<file path="src/rtl/and_32bitw.sv">
// -----------------------------------------------------------------------------
// and_32bitw
//   Registered WIDTH-bit bitwise AND unit for the ALU datapath (o = a & b).
//   It has one output register stage. Both sides use a valid/ready handshake.
//   The unit also produces registered zero and all-ones flags for the
//   downstream branch and flag logic.
//
// Optional feature macro: AND_32BITW_PARITY_EN
//   When this macro is defined, the unit adds a registered even-parity output
//   (the XOR reduction of the captured result).
//
// Ports
//   clk       in   1      rising-edge clock
//   rst_n     in   1      synchronous active-low reset
//   a, b      in   WIDTH  operands
//   in_valid  in   1      operands valid this cycle
//   in_ready  out  1      unit can accept operands this cycle (combinational)
//   o         out  WIDTH  registered result a & b
//   out_valid out  1      o and the flags hold a valid result
//   out_ready in   1      consumer accepts the result this cycle
//   zero      out  1      registered flag: captured result is all zeros
//   ones      out  1      registered flag: captured result is all ones
//   parity    out  1      (AND_32BITW_PARITY_EN only) registered XOR of result
// -----------------------------------------------------------------------------
module and_32bitw #(
  parameter int unsigned WIDTH = 32
) (
  input  logic             clk,
  input  logic             rst_n,
  input  logic [WIDTH-1:0] a,
  input  logic [WIDTH-1:0] b,
  input  logic             in_valid,
  output logic             in_ready,
  output logic [WIDTH-1:0] o,
  output logic             out_valid,
  input  logic             out_ready,
  output logic             zero,
  output logic             ones
`ifdef AND_32BITW_PARITY_EN
  ,
  output logic             parity
`endif
);

  // Even parity of a result vector.
  function automatic logic calc_parity(input logic [WIDTH-1:0] v);
    calc_parity = ^v;
  endfunction

  // Flag helpers. They are kept as functions so that the flag encoding
  // lives in one place.
  function automatic logic is_all_zero(input logic [WIDTH-1:0] v);
    is_all_zero = ~(|v);
  endfunction

  function automatic logic is_all_ones(input logic [WIDTH-1:0] v);
    is_all_ones = &v;
  endfunction

  logic [WIDTH-1:0] o_q, o_d;
  logic             out_valid_q, out_valid_d;
  logic             zero_q, zero_d;
  logic             ones_q, ones_d;
  logic             parity_q, parity_d;
  logic             in_ready_s;
  logic             accept_s;
  logic [WIDTH-1:0] result_s;

  // Handshake decode. The stage is free when it is empty or when it is being
  // drained this cycle.
  always_comb begin
    in_ready_s = (~out_valid_q) | out_ready;
    accept_s   = in_valid & in_ready_s;
    result_s   = a & b;
  end

  // Next-state selection: accept (load), drain (clear valid only), or hold.
  always_comb begin
    o_d         = o_q;
    out_valid_d = out_valid_q;
    zero_d      = zero_q;
    ones_d      = ones_q;
    parity_d    = parity_q;
    if (accept_s) begin
      // Covers both the empty case and the simultaneous drain+accept case.
      o_d         = result_s;
      out_valid_d = 1'b1;
      zero_d      = is_all_zero(result_s);
      ones_d      = is_all_ones(result_s);
      parity_d    = calc_parity(result_s);
    end else if (out_valid_q && out_ready) begin
      // Drain without a replacement: the data and flags keep their stale values.
      out_valid_d = 1'b0;
    end else begin
      // Stall or idle: everything holds.
      out_valid_d = out_valid_q;
    end
  end

  // Output register stage with synchronous active-low reset.
  always_ff @(posedge clk) begin
    if (!rst_n) begin
      o_q         <= {WIDTH{1'b0}};
      out_valid_q <= 1'b0;
      zero_q      <= 1'b0;
      ones_q      <= 1'b0;
      parity_q    <= 1'b0;
    end else begin
      o_q         <= o_d;
      out_valid_q <= out_valid_d;
      zero_q      <= zero_d;
      ones_q      <= ones_d;
      parity_q    <= parity_d;
    end
  end

  // Output drive. Everything except in_ready comes directly from flops.
  always_comb begin
    in_ready  = in_ready_s;
    o         = o_q;
    out_valid = out_valid_q;
    zero      = zero_q;
    ones      = ones_q;
  end

`ifdef AND_32BITW_PARITY_EN
  // Parity output is taken directly from its flop.
  always_comb begin
    parity = parity_q;
  end
`endif

endmodule

</file>
<file path="config.mk">
export PLATFORM = asap7
export DESIGN_NAME = and_32bitw
export DESIGN_NICKNAME = d
export VERILOG_FILES = /design/src/rtl/and_32bitw.sv
export SDC_FILE = /design/constraint.sdc
export NUM_CORES = 1
export LEC_CHECK = 0
export BUFFER_PORTS_ARGS = -buffer_cell BUFx4_ASAP7_75t_R
export CELL_PAD_IN_SITES_DETAIL_PLACEMENT = 2
export CELL_PAD_IN_SITES_GLOBAL_PLACEMENT = 2
export CORE_UTILIZATION = 25
export CORNER = WC
export CTS_BUF_LIST = BUFx4_ASAP7_75t_R BUFx8_ASAP7_75t_R
export DETAILED_ROUTE_END_ITERATION = 12
export HOLD_SLACK_MARGIN = 5.0
export MAX_ROUTING_LAYER = M5
export PLACE_DENSITY = 0.82
export SKIP_CTS_REPAIR_TIMING = 1
export SLEW_MARGIN = 10
export SYNTH_ARGS = -nofsm -noshare
export SYNTH_HDL_FRONTEND = slang
export SYNTH_SLANG_ARGS = --single-unit
</file>
<file path="constraint.sdc">
# times in ps, capacitances in fF
create_clock -name clk -period 380 [get_ports clk]
set_input_delay 38 -clock clk [delete_from_list [all_inputs] [get_ports clk]]
set_output_delay 38 -clock clk [all_outputs]
set_load 5 [all_outputs]
</file>
## Yosys cells after proc, flatten, opt, wreduce, memory -nomap -nowiden

Index checks and enable logic that the tools add are counted.

| word-level totals | value |
|---|---|
| input bits | 68 |
| output and inout bits | 36 |
| logic and storage cells | 15 |
| register bits after elaboration | 35 |

| cells by class | value |
|---|---|
| reductions and logical operators | 4 |
| muxes and demuxes | 2 |
| bitwise logic cells | 5 |

Operators with widths:

| kind | count |
|---|---|
| $and 32x32->32 | 1 |
| $reduce_and 32->1 | 1 |
| $reduce_or 32->1 | 1 |
| $mux 1 | 2 |
| $not 1->1 | 2 |
| $reduce_bool 2->1 | 1 |
| $and 1x1->1 | 1 |
| $logic_and 1x1->1 | 1 |
| $or 1x1->1 | 1 |

## Longest topological paths before layout

Gate-level depths: netlist of run 1.

| depth | value |
|---|---|
| depth in word-level cells | 4 |
| mapped depth | 6 |
| gate-level depth less buffers | 5 |

## Worst setup path after synthesis of run 1

OpenSTA, ideal clock, no wires.

| timing | value |
|---|---|
| path type | register -> register |
| start | register out_valid_q, in the netlist out_valid |
| end | register zero_q, in the netlist zero |
| required time | 350.3 ps |
| period minus slack after synthesis | 366.6 ps |
| cell stages (with the launch flop) | 6 |
| setup time | 29.7 ps |
| path buffers | 0 |
| slack | 13.4 ps |
| data arrival time | 336.9 ps |
| cell sequence | DFFHQNx1 OAI21x1 OR5x1 OR5x1 OR4x1 NAND2x2 |

| on the way | value |
|---|---|
| longest elaborated chain between the ends | 3 |

RTL lines:

| what | line | text |
|---|---|---|
| start: declaration | 61 | `logic out_valid_q, out_valid_d;` |
| start signal: assignment | 110 | `out_valid_q <= out_valid_d;` |
| $not 1->1 | 72 | `in_ready_s = (~out_valid_q) \| out_ready;` |
| $or 1x1->1 | 72 |  |
| $and 1x1->1 | 73 | `accept_s = in_valid & in_ready_s;` |
| end signal: assignment | 111 | `zero_q <= zero_d;` |
| end: declaration | 62 | `logic zero_q, zero_d;` |

Every way passes these cells.
A chain may end at the register's enable or synchronous reset.

## Worst setup path after layout of run 1

Ends and elaborated chain as after synthesis.

==> results of run 1 <==
==> per-stage QoR <==
stage                     hold slack (ps)  worst slack (ps)
after floorplan                      45.2              13.4
after global placement               88.9              3.13
after detailed placement             91.4            -0.295
after CTS                           0.764              12.5
after global routing                 6.72              4.89
final                                7.91              11.9
==> cell families (layout without fill, tap and decap cells) <==
logic type             after synthesis  count (layout)
AOI/OAI and AO/OA                   40              40
DFF                                 35              35
and+or+nand+nor                     84              84
buffers and inverters               78             157
==> routing by layer <==
metal,GRT usage [%],vias to the layer above
M2,12.5,1124
M1,-,907
M3,11.9,141
M7,-,-
M4,3.53,53
M5,2.12,0
M6,-,0
==> where the power goes <==
| part | leakage [uW] | switching (uW) | internal (uW) | total [uW] |
|---|---|---|---|---|
| combinational | 0.411 | 29.0 | 37.9 | 67.3 |
| clock | 0.0165 | 28.1 | 36.0 | 64.0 |
| sequential | 0.0970 | 1.67 | 92.6 | 94.4 |
==> worst paths after layout <==
path | startpoint | endpoint | depth (start not counted) | slack (ps)
setup / recovery | out_valid | zero | 5 | 12
setup reg to reg | out_valid | zero | 5 | 12
hold / removal | out_ready | out_valid | 3 | 8
hold reg to reg | zero | zero | 2 | 104
==> synthesized netlist by cell type <==
cell type  count
OR4x1          5
OA21x2         2
AOI21x1        1
BUFx2         41
OR5x1          4
INVx1         37
DFFHQNx1      35
OR3x1          1
AND3x1         2
AO21x1         4
AND5x1         2
OA211x2       31
AO22x1         1
AND2x2        31
OR2x2         30
OAI21x1        1
NAND2x2        1
AND4x1         8
==> flip-flops by register name (all words and copies together), names as in the netlist <==
name	count
o	32
ones	1
out_valid	1
zero	1
==> area by class of cell <==
| cell class | count | area [um^2] |
|---|---|---|
| flip-flops and latches | 35 | 10.2 |
| well taps | 76 | 2.22 |
| multi-input cells | 124 | 12.3 |
| inverters | 37 | 1.62 |
| clock buffers | 8 | 0.962 |
| repair buffers | 112 | 11.2 |
| fillers | 660 | 67.9 |
==> tightest hold or removal path: cells and delay by family <==
family,cells,cell delay (ps)
simple gates,1,30
buf+inv,1,29
compound gates,1,13
==> metrics.txt, run 1 <==
status=finished, final reports clean; worst min path class=in -> reg; DP Area=37.4 um^2; Final min period=368 ps; post-detail-place hpwl=636 um; layout cell share with drive strength beyond 1=about two thirds; Final Cycle Share=96.9%; yosys warns=1; vias in the first global route=2394; Crit. End Element=flip-flop; Power, Total=226 uW; final hold violations=0; placer congestion estimate=about 0.55; critical path class=reg -> reg; Mapped Nets=between 300 and 400; CTS tree=done; sequential area share after synthesis=between 30% and 40%; H-tree levels=2; setup TNS=0 ps; Synth Register Bits=35; die area=between 150 and 200 um^2; post-synthesis compound-gate area fraction=~17%; commonest cells after routing, fill and taps aside=BUFx4, INVx1, DFFHQNx1, AND2x2, OA211x2; CP max stage cell=DFFHQNx1; num rows=38; crit-path max FO=3; RSZ-0062 raised after global routing=no; total congestion overflow=0; commonest non-fill, non-tap cell in the layout=BUFx4; synthesized area=27.1 um^2; CTS root buffer=BUFx4; cell count after placement=383; Max Cap Viol=0; Yosys top cell area share=37.6%; required time of the critical path=around 440 ps; CP startpoint kind=flip-flop; main combinational cell family by area after synthesis=simple AND/OR/NAND/NOR gates; post-synthesis simple-gate area fraction=between 20% and 30%; top post-synthesis cells by area=DFFHQNx1, OA211x2, BUFx2, AND2x2, OR2x2; pin count of the biggest net entering global routing=34; CTS clk-pin slew, worst paths=33 ps; Detailed Routing Iterations Pass 1=2; M3 wire length=334 um; Avg Cell Area, Syn=0.114 um^2; final core utilization=between 30% and 40%; Pleak=about 0.52 uW; Vias=between 2000 and 2500; Top delay family on crit path=simple AND/OR/NAND/NOR gates; Worst-Margin Slew=119 ps; number of antenna diodes=0; Routed WL per cell=~1.9 um; WL M2=between 200 and 300 um; # IOs=104; Initial DRC Count=25; first-pass GRT wire length=1190 um; die height=roughly 12 um; fmax=2.72 GHz; Largest stage delay, worst path=~98 ps; relative max-transition margin=~63%; final number of max-transition violations=0; final std cells w/o fill=slightly below 400; M4 wire len=85 um; cell mode on critical path=OR5x1; largest area contributor in the netlist=DFFHQNx1; Final Cell Area=38.5 um^2; worst-skew pair later-pin latency=79 ps; crit path DAT=431 ps; Synth Instances=about 240; crit-path cells=OAI21x1 > OR5x1 > OR5x1 > OR4x1 > NAND2x2; Initial Util=around a quarter; Num CTS Buffers=5; synth unique cells=18; area delta synth->final=41.9%; Port Buffers=about 100; total wire length=751 um; Max VDD drop=1.81 mV; Pwr per Cell Area=just under 6000 nW/um^2; CP bufs+invs=0; adder-cell share of the synthesized area=0%; core area=106 um^2; post-route ant nets=0; Clock Path Buffers=2; Final nets=between 300 and 400; Final Skew=between 4 and 5 ps; clock sink count=35; max layer used=M5; Residual DRC=0; Via density=approximately 5.7; Die W=12.4 um; final setup violation count=0; gr usage total=7.98%; xor-xnor portion of the synthesized cell area=0%
No activity file was read; power rests on OpenSTA's default activity.
==> run 2, diff against run 1 <==
- BUFFER_PORTS_ARGS: -buffer_cell BUFx4_ASAP7_75t_R -> -buffer_cell BUFx2_ASAP7_75t_R
==> run 2 against run 1 <==
Against the previous run:
- highest routed layer unchanged
- power decreased by 7.3%
- routed wire length decreased by 0.53%
- largest power group unchanged
- via count increased by 0.94%
- largest cell class unchanged
- first-iteration DRC count increased by 130%
==> metrics.txt, run 2 (synthesis results as in run 1) <==
Vias=2246 (+0.94%); commonest non-fill, non-tap cell in the layout=BUFx2; num rows=38 (unchanged); post-detail-place hpwl=609 um (-4.3%); Max Cap Viol=0 (unchanged); WL M2=282 um (-2.1%); Final min period=356 ps (-12.6 ps); area delta synth->final=29.5%; critical path class=reg -> reg; Routed WL per cell=1.92 um (+0.23%); Largest register FFs=32 (unchanged); DP Area=34.1 um^2 (-8.8%); final hold violations=0 (unchanged); pin count of the biggest net entering global routing=35 (+2.9%); Initial DRC Count=57 (+130%); hold depth=3 (unchanged); Num CTS Buffers=5 (unchanged); M3 wire length=325 um (-2.7%); layout cell share with drive strength beyond 1=67.7% (-0.31 points); CTS clk-pin slew, worst paths=34 ps (+2 ps); required time of the critical path=444 ps (about the same); # IOs=104 (unchanged); Final Cycle Share=93.6% (-3.3 points); Initial Util=25.5% (unchanged); gr usage total=7.85% (-0.13 points); total congestion overflow=0 (unchanged); Largest stage delay, worst path=94 ps (-4 ps); cell mode on critical path=OR5x1; Final Skew=4.60 ps (-0.0871 ps); final std cells w/o fill=389 (-0.77%); CP max stage cell=DFFHQNx1; Die W=12.4 um (unchanged); Clock Path Buffers=2 (unchanged); Crit. End Element=flip-flop; placer congestion estimate=0.552 (+0.29%); RSZ-0062 raised after global routing=no; relative max-transition margin=47.7% (-15 points); die height=12.4 um (unchanged); final number of max-transition violations=0 (unchanged); Via density=5.77 (+1.7%); fillers=656 (-0.61%); CP startpoint kind=flip-flop; area of the multi-input gates=12.3 um^2 (unchanged); core area=106 um^2 (unchanged); Final Cell Area=35.1 um^2 (-8.8%); M4 wire len=91 um (+7.1%); post-route ant nets=0 (unchanged); crit-path max FO=3 (unchanged); CTS root buffer=BUFx4; number of antenna diodes=0 (unchanged); worst min path class=in -> reg; Max VDD drop=1.61 mV (-11%); vias in the first global route=2320 (-3.1%); Reg2Reg Depth=5 (unchanged); H-tree levels=2 (unchanged); Worst-Margin Slew=167 ps (+48.7 ps); fmax=2.81 GHz (+3.5%); CTS tree=done; register area=10.2 um^2 (unchanged); first-pass GRT wire length=1170 um (-1.7%); crit-path cells=OAI21x1 > OR5x1 > OR5x1 > OR4x1 > NAND2x2; setup TNS=0 ps (unchanged); clock sink count=35 (unchanged); cell count after placement=379 (-1.0%); commonest cells after routing, fill and taps aside=BUFx2, INVx1, DFFHQNx1, AND2x2, OA211x2; Pwr per Cell Area=5960 nW/um^2 (+1.6%); worst-skew pair later-pin latency=79 ps (about the same); status=finished, final reports clean; crit path DAT=419 ps (-11 ps); Detailed Routing Iterations Pass 1=3 (+1); Residual DRC=0 (unchanged); Port Buffers=103 (unchanged); die area=154 um^2 (unchanged); Pleak=0.422 uW (-19%); total wire length=747 um (-0.53%); final setup violation count=0 (unchanged); Final nets=380 (-0.78%)
[run 2: final timing paths]
path                            endpoint       from  slack (ps)
worst max-delay path                zero  out_valid          24
worst min register to register      zero       zero         102
worst max register to register      zero  out_valid          24
worst min-delay path               o[20]      b[20]          23
[run 2: layer usage]
metal | global-route usage (%) | vias up | part of all wire [%]
M3 | 11.2 | 151 | 44
M4 | 3.50 | 53 | 12
M1 | - | 901 | -
M2 | 12.8 | 1141 | 38
M6 | - | 0 | 0
M5 | 2.26 | 0 | 6.4
M7 | - | - | 0
[run 2: layout make-up]
type	count	area share, %
multi-input combinational	124	35.0
sequential	35	29.1
clock inverter	2	0.374
timing repair buffer	109	22.6
clock buffer	6	1.95
tap	76	6.31
inverter	37	4.61
[run 2: report_power, final]
group	total, uW	switching (uW)	leakage, uW	internal, uW
Sequential	94.3	1.64	0.0970	92.5
Combinational	58.0	28.9	0.312	28.8
Clock	57.0	30.1	0.0133	26.9
Total	209	60.6	0.422	148
[run 2: critical path, delay by kind of cell (launching register included)]
family	cells	cell delay (ps)
simple gates	4	222
flops	1	94
compound gates	1	23
[run 2: through the flow]
stage / worst slack (ps) / util, % / hold slack (ps) / total power, uW
6_report: 24.5 / 33.0 / 23.3 / 209
5_1_grt: 10.2 / 33.0 / 23.8 / 216
4_1_cts: 22.5 / 32.9 / -8.12 / 211
3_5_place_dp: 8.17 / 32.1 / 81.6 / 156
3_3_place_gp: 11.8 / 32.1 / 79.3 / 155
2_1_floorplan: 13.4 / - / 45.2 / 141
==> run 3, diff against run 2 <==
- CELL_PAD_IN_SITES_DETAIL_PLACEMENT: 2 -> 0
==> run 3 against run 2 <==
Against the previous run:
- maximum frequency down 0.73%
- power down 0.96%
- via count down 2.5%
- global-route usage down 0.74 points
- sequential share of layout area about the same
- routed wire length down 8.6%
- cell count unchanged
- critical path type unchanged
- largest cell class unchanged
- largest power group unchanged
==> metrics.txt, run 3 (synthesis results as in run 1) <==
status=finished, final reports clean; Residual DRC=0 (unchanged); # IOs=104 (unchanged); relative max-transition margin=48.6% (+0.90 points); RR Endpoint=zero; switching share of total power=28.5% (-0.46 points); gr usage total=7.11% (-0.74 points); Hold EP=out_valid; CTS clk-pin slew, worst paths=32 ps (-2 ps); post-route ant nets=0 (unchanged); H-tree levels=2 (unchanged); Initial Util=25.5% (unchanged); WL M2=283 um (+0.35%); first-pass GRT wire length=1050 um (-10%); worst-skew pair later-pin latency=79 ps (about the same); Vias=2189 (-2.5%); die height=12.4 um (unchanged); Via density=5.63 (-2.5%); final number of max-transition violations=0 (unchanged); Final Cell Area=35.1 um^2 (-0.12%); num rows=38 (unchanged); Final min period=358 ps (+2.62 ps); Num CTS Buffers=5 (unchanged); clock sink count=35 (unchanged); Reg2Reg Depth=5 (unchanged); M4 wire len=86 um (-5.5%); R2R Path Start=out_valid; clock share of power=26.7% (-0.5 points); Largest register FFs=32 (unchanged); total congestion overflow=0 (unchanged); layout cell share with drive strength beyond 1=67.7% (unchanged); final setup violation count=0 (unchanged); required time of the critical path=443 ps (about the same); R2R Setup Slk=22 ps (-3 ps); Worst-Margin Slew=164 ps (-2.89 ps); fmax=2.79 GHz (-0.73%); number of antenna diodes=0 (unchanged); share of power burned in registers=45.5% (+0.5 points); setup TNS=0 ps (unchanged); fillers=558 (-15%); Pleak=0.421 uW (-0.25%); post-detail-place hpwl=548 um (-9.9%); crit path DAT=421 ps (+2 ps); Hold Startpoint=rst_n; Initial DRC Count=61 (+7.0%); worst min path class=in -> reg; DP Area=34.1 um^2 (unchanged); crit-path max FO=3 (unchanged); vias in the first global route=2165 (-6.7%); Crit. End Element=flip-flop; Pwr per Cell Area=5910 nW/um^2 (-0.84%); Final Cycle Share=94.2% (+0.69 points); CTS tree=done; area delta synth->final=29.3%; hold depth=4 (+1); CTS root buffer=BUFx4; commonest non-fill, non-tap cell in the layout=BUFx2; total wire length=683 um (-8.6%); critical path class=reg -> reg; Final nets=380 (unchanged); combinational share of power=27.8% (about the same); Final Skew=4.42 ps (-0.180 ps); Max VDD drop=1.38 mV (-14%); M3 wire length=265 um (-18%); Net Sw Power=59.1 uW (-2.5%); Max Cap Viol=0 (unchanged); Routed WL per cell=1.76 um (-8.6%); die area=154 um^2 (unchanged); placer congestion estimate=0.552 (unchanged); final hold violations=0 (unchanged); pin count of the biggest net entering global routing=35 (unchanged); RSZ-0062 raised after global routing=no; internal cell power=148 uW (-0.32%); Die W=12.4 um (unchanged); Clock Path Buffers=2 (unchanged); CP startpoint kind=flip-flop; core area=106 um^2 (unchanged); Port Buffers=103 (unchanged); commonest cells after routing, fill and taps aside=BUFx2, INVx1, DFFHQNx1, AND2x2, OA211x2; Detailed Routing Iterations Pass 1=3 (unchanged); Power, Total=207 uW (-0.96%)
run 3: cell count changes in the layout (fill, tap and decap cells not counted):
cell | previous run | this run
BUFx4 | 5 | 7
BUFx8 | 1 | 0
INVx3 | 1 | 0
run 3: stage by stage:
step / utilization [%] / hold WS, ps / worst slack (ps) / instances
global placement: 32.1 / 79.3 / 11.8 / 379
detailed placement: 32.1 / 80.4 / 9.75 / 379
floorplan: - / 45.2 / 13.4 / 237
global route: 33.0 / 21.8 / 9.48 / 389
CTS: 32.8 / -9.88 / 20.0 / 387
finish: 33.0 / 25.2 / 21.9 / 389
run 3: cell type report:
type                       instances  area [um^2]  area share (%)
clock buffer                       7        0.714            2.04
inverter                          37         1.62            4.62
tap                               76         2.22            6.32
clock inverter                     1       0.0583           0.166
timing repair buffer             109         7.95            22.7
sequential                        35         10.2            29.1
multi-input combinational        124         12.3            35.1
run 3: worst max-delay path by stage:
stage	start	end	slack [ps]	cells past startpoint
2_1_floorplan	out_valid	zero	13	5
3_3_place_gp	a[1]	zero	12	6
3_5_place_dp	a[1]	zero	10	6
4_1_cts	out_valid	zero	20	5
5_1_grt	out_valid	o[13]	9	4
6_report	out_valid	zero	22	5
run 3: routing by layer:
metal | part of all wire [%] | vias to the layer above | track usage (%)
M7 | 0 | - | -
M6 | 0 | 0 | -
M5 | 7.0 | 0 | 2.45
M4 | 13 | 54 | 3.03
M3 | 39 | 173 | 9.17
M2 | 41 | 1061 | 12.5
M1 | - | 901 | -
run 3: power by group through the flow:
stage,clock [uW],combinational [uW],sequential [uW]
2_1_floorplan,0,43.9,97.3
3_3_place_gp,0,57.8,97.4
3_5_place_dp,0,57.9,97.4
4_1_cts,56.4,58.1,94.3
5_1_grt,59.6,60.8,94.4
6_report,55.4,57.6,94.2
run 3: critical path, cell delays in order (launching register included):
cell and delay (ps):
DFFHQNx1 95, OAI21x1 23, OR5x1 60, OR5x1 74, OR4x1 71, NAND2x2 19
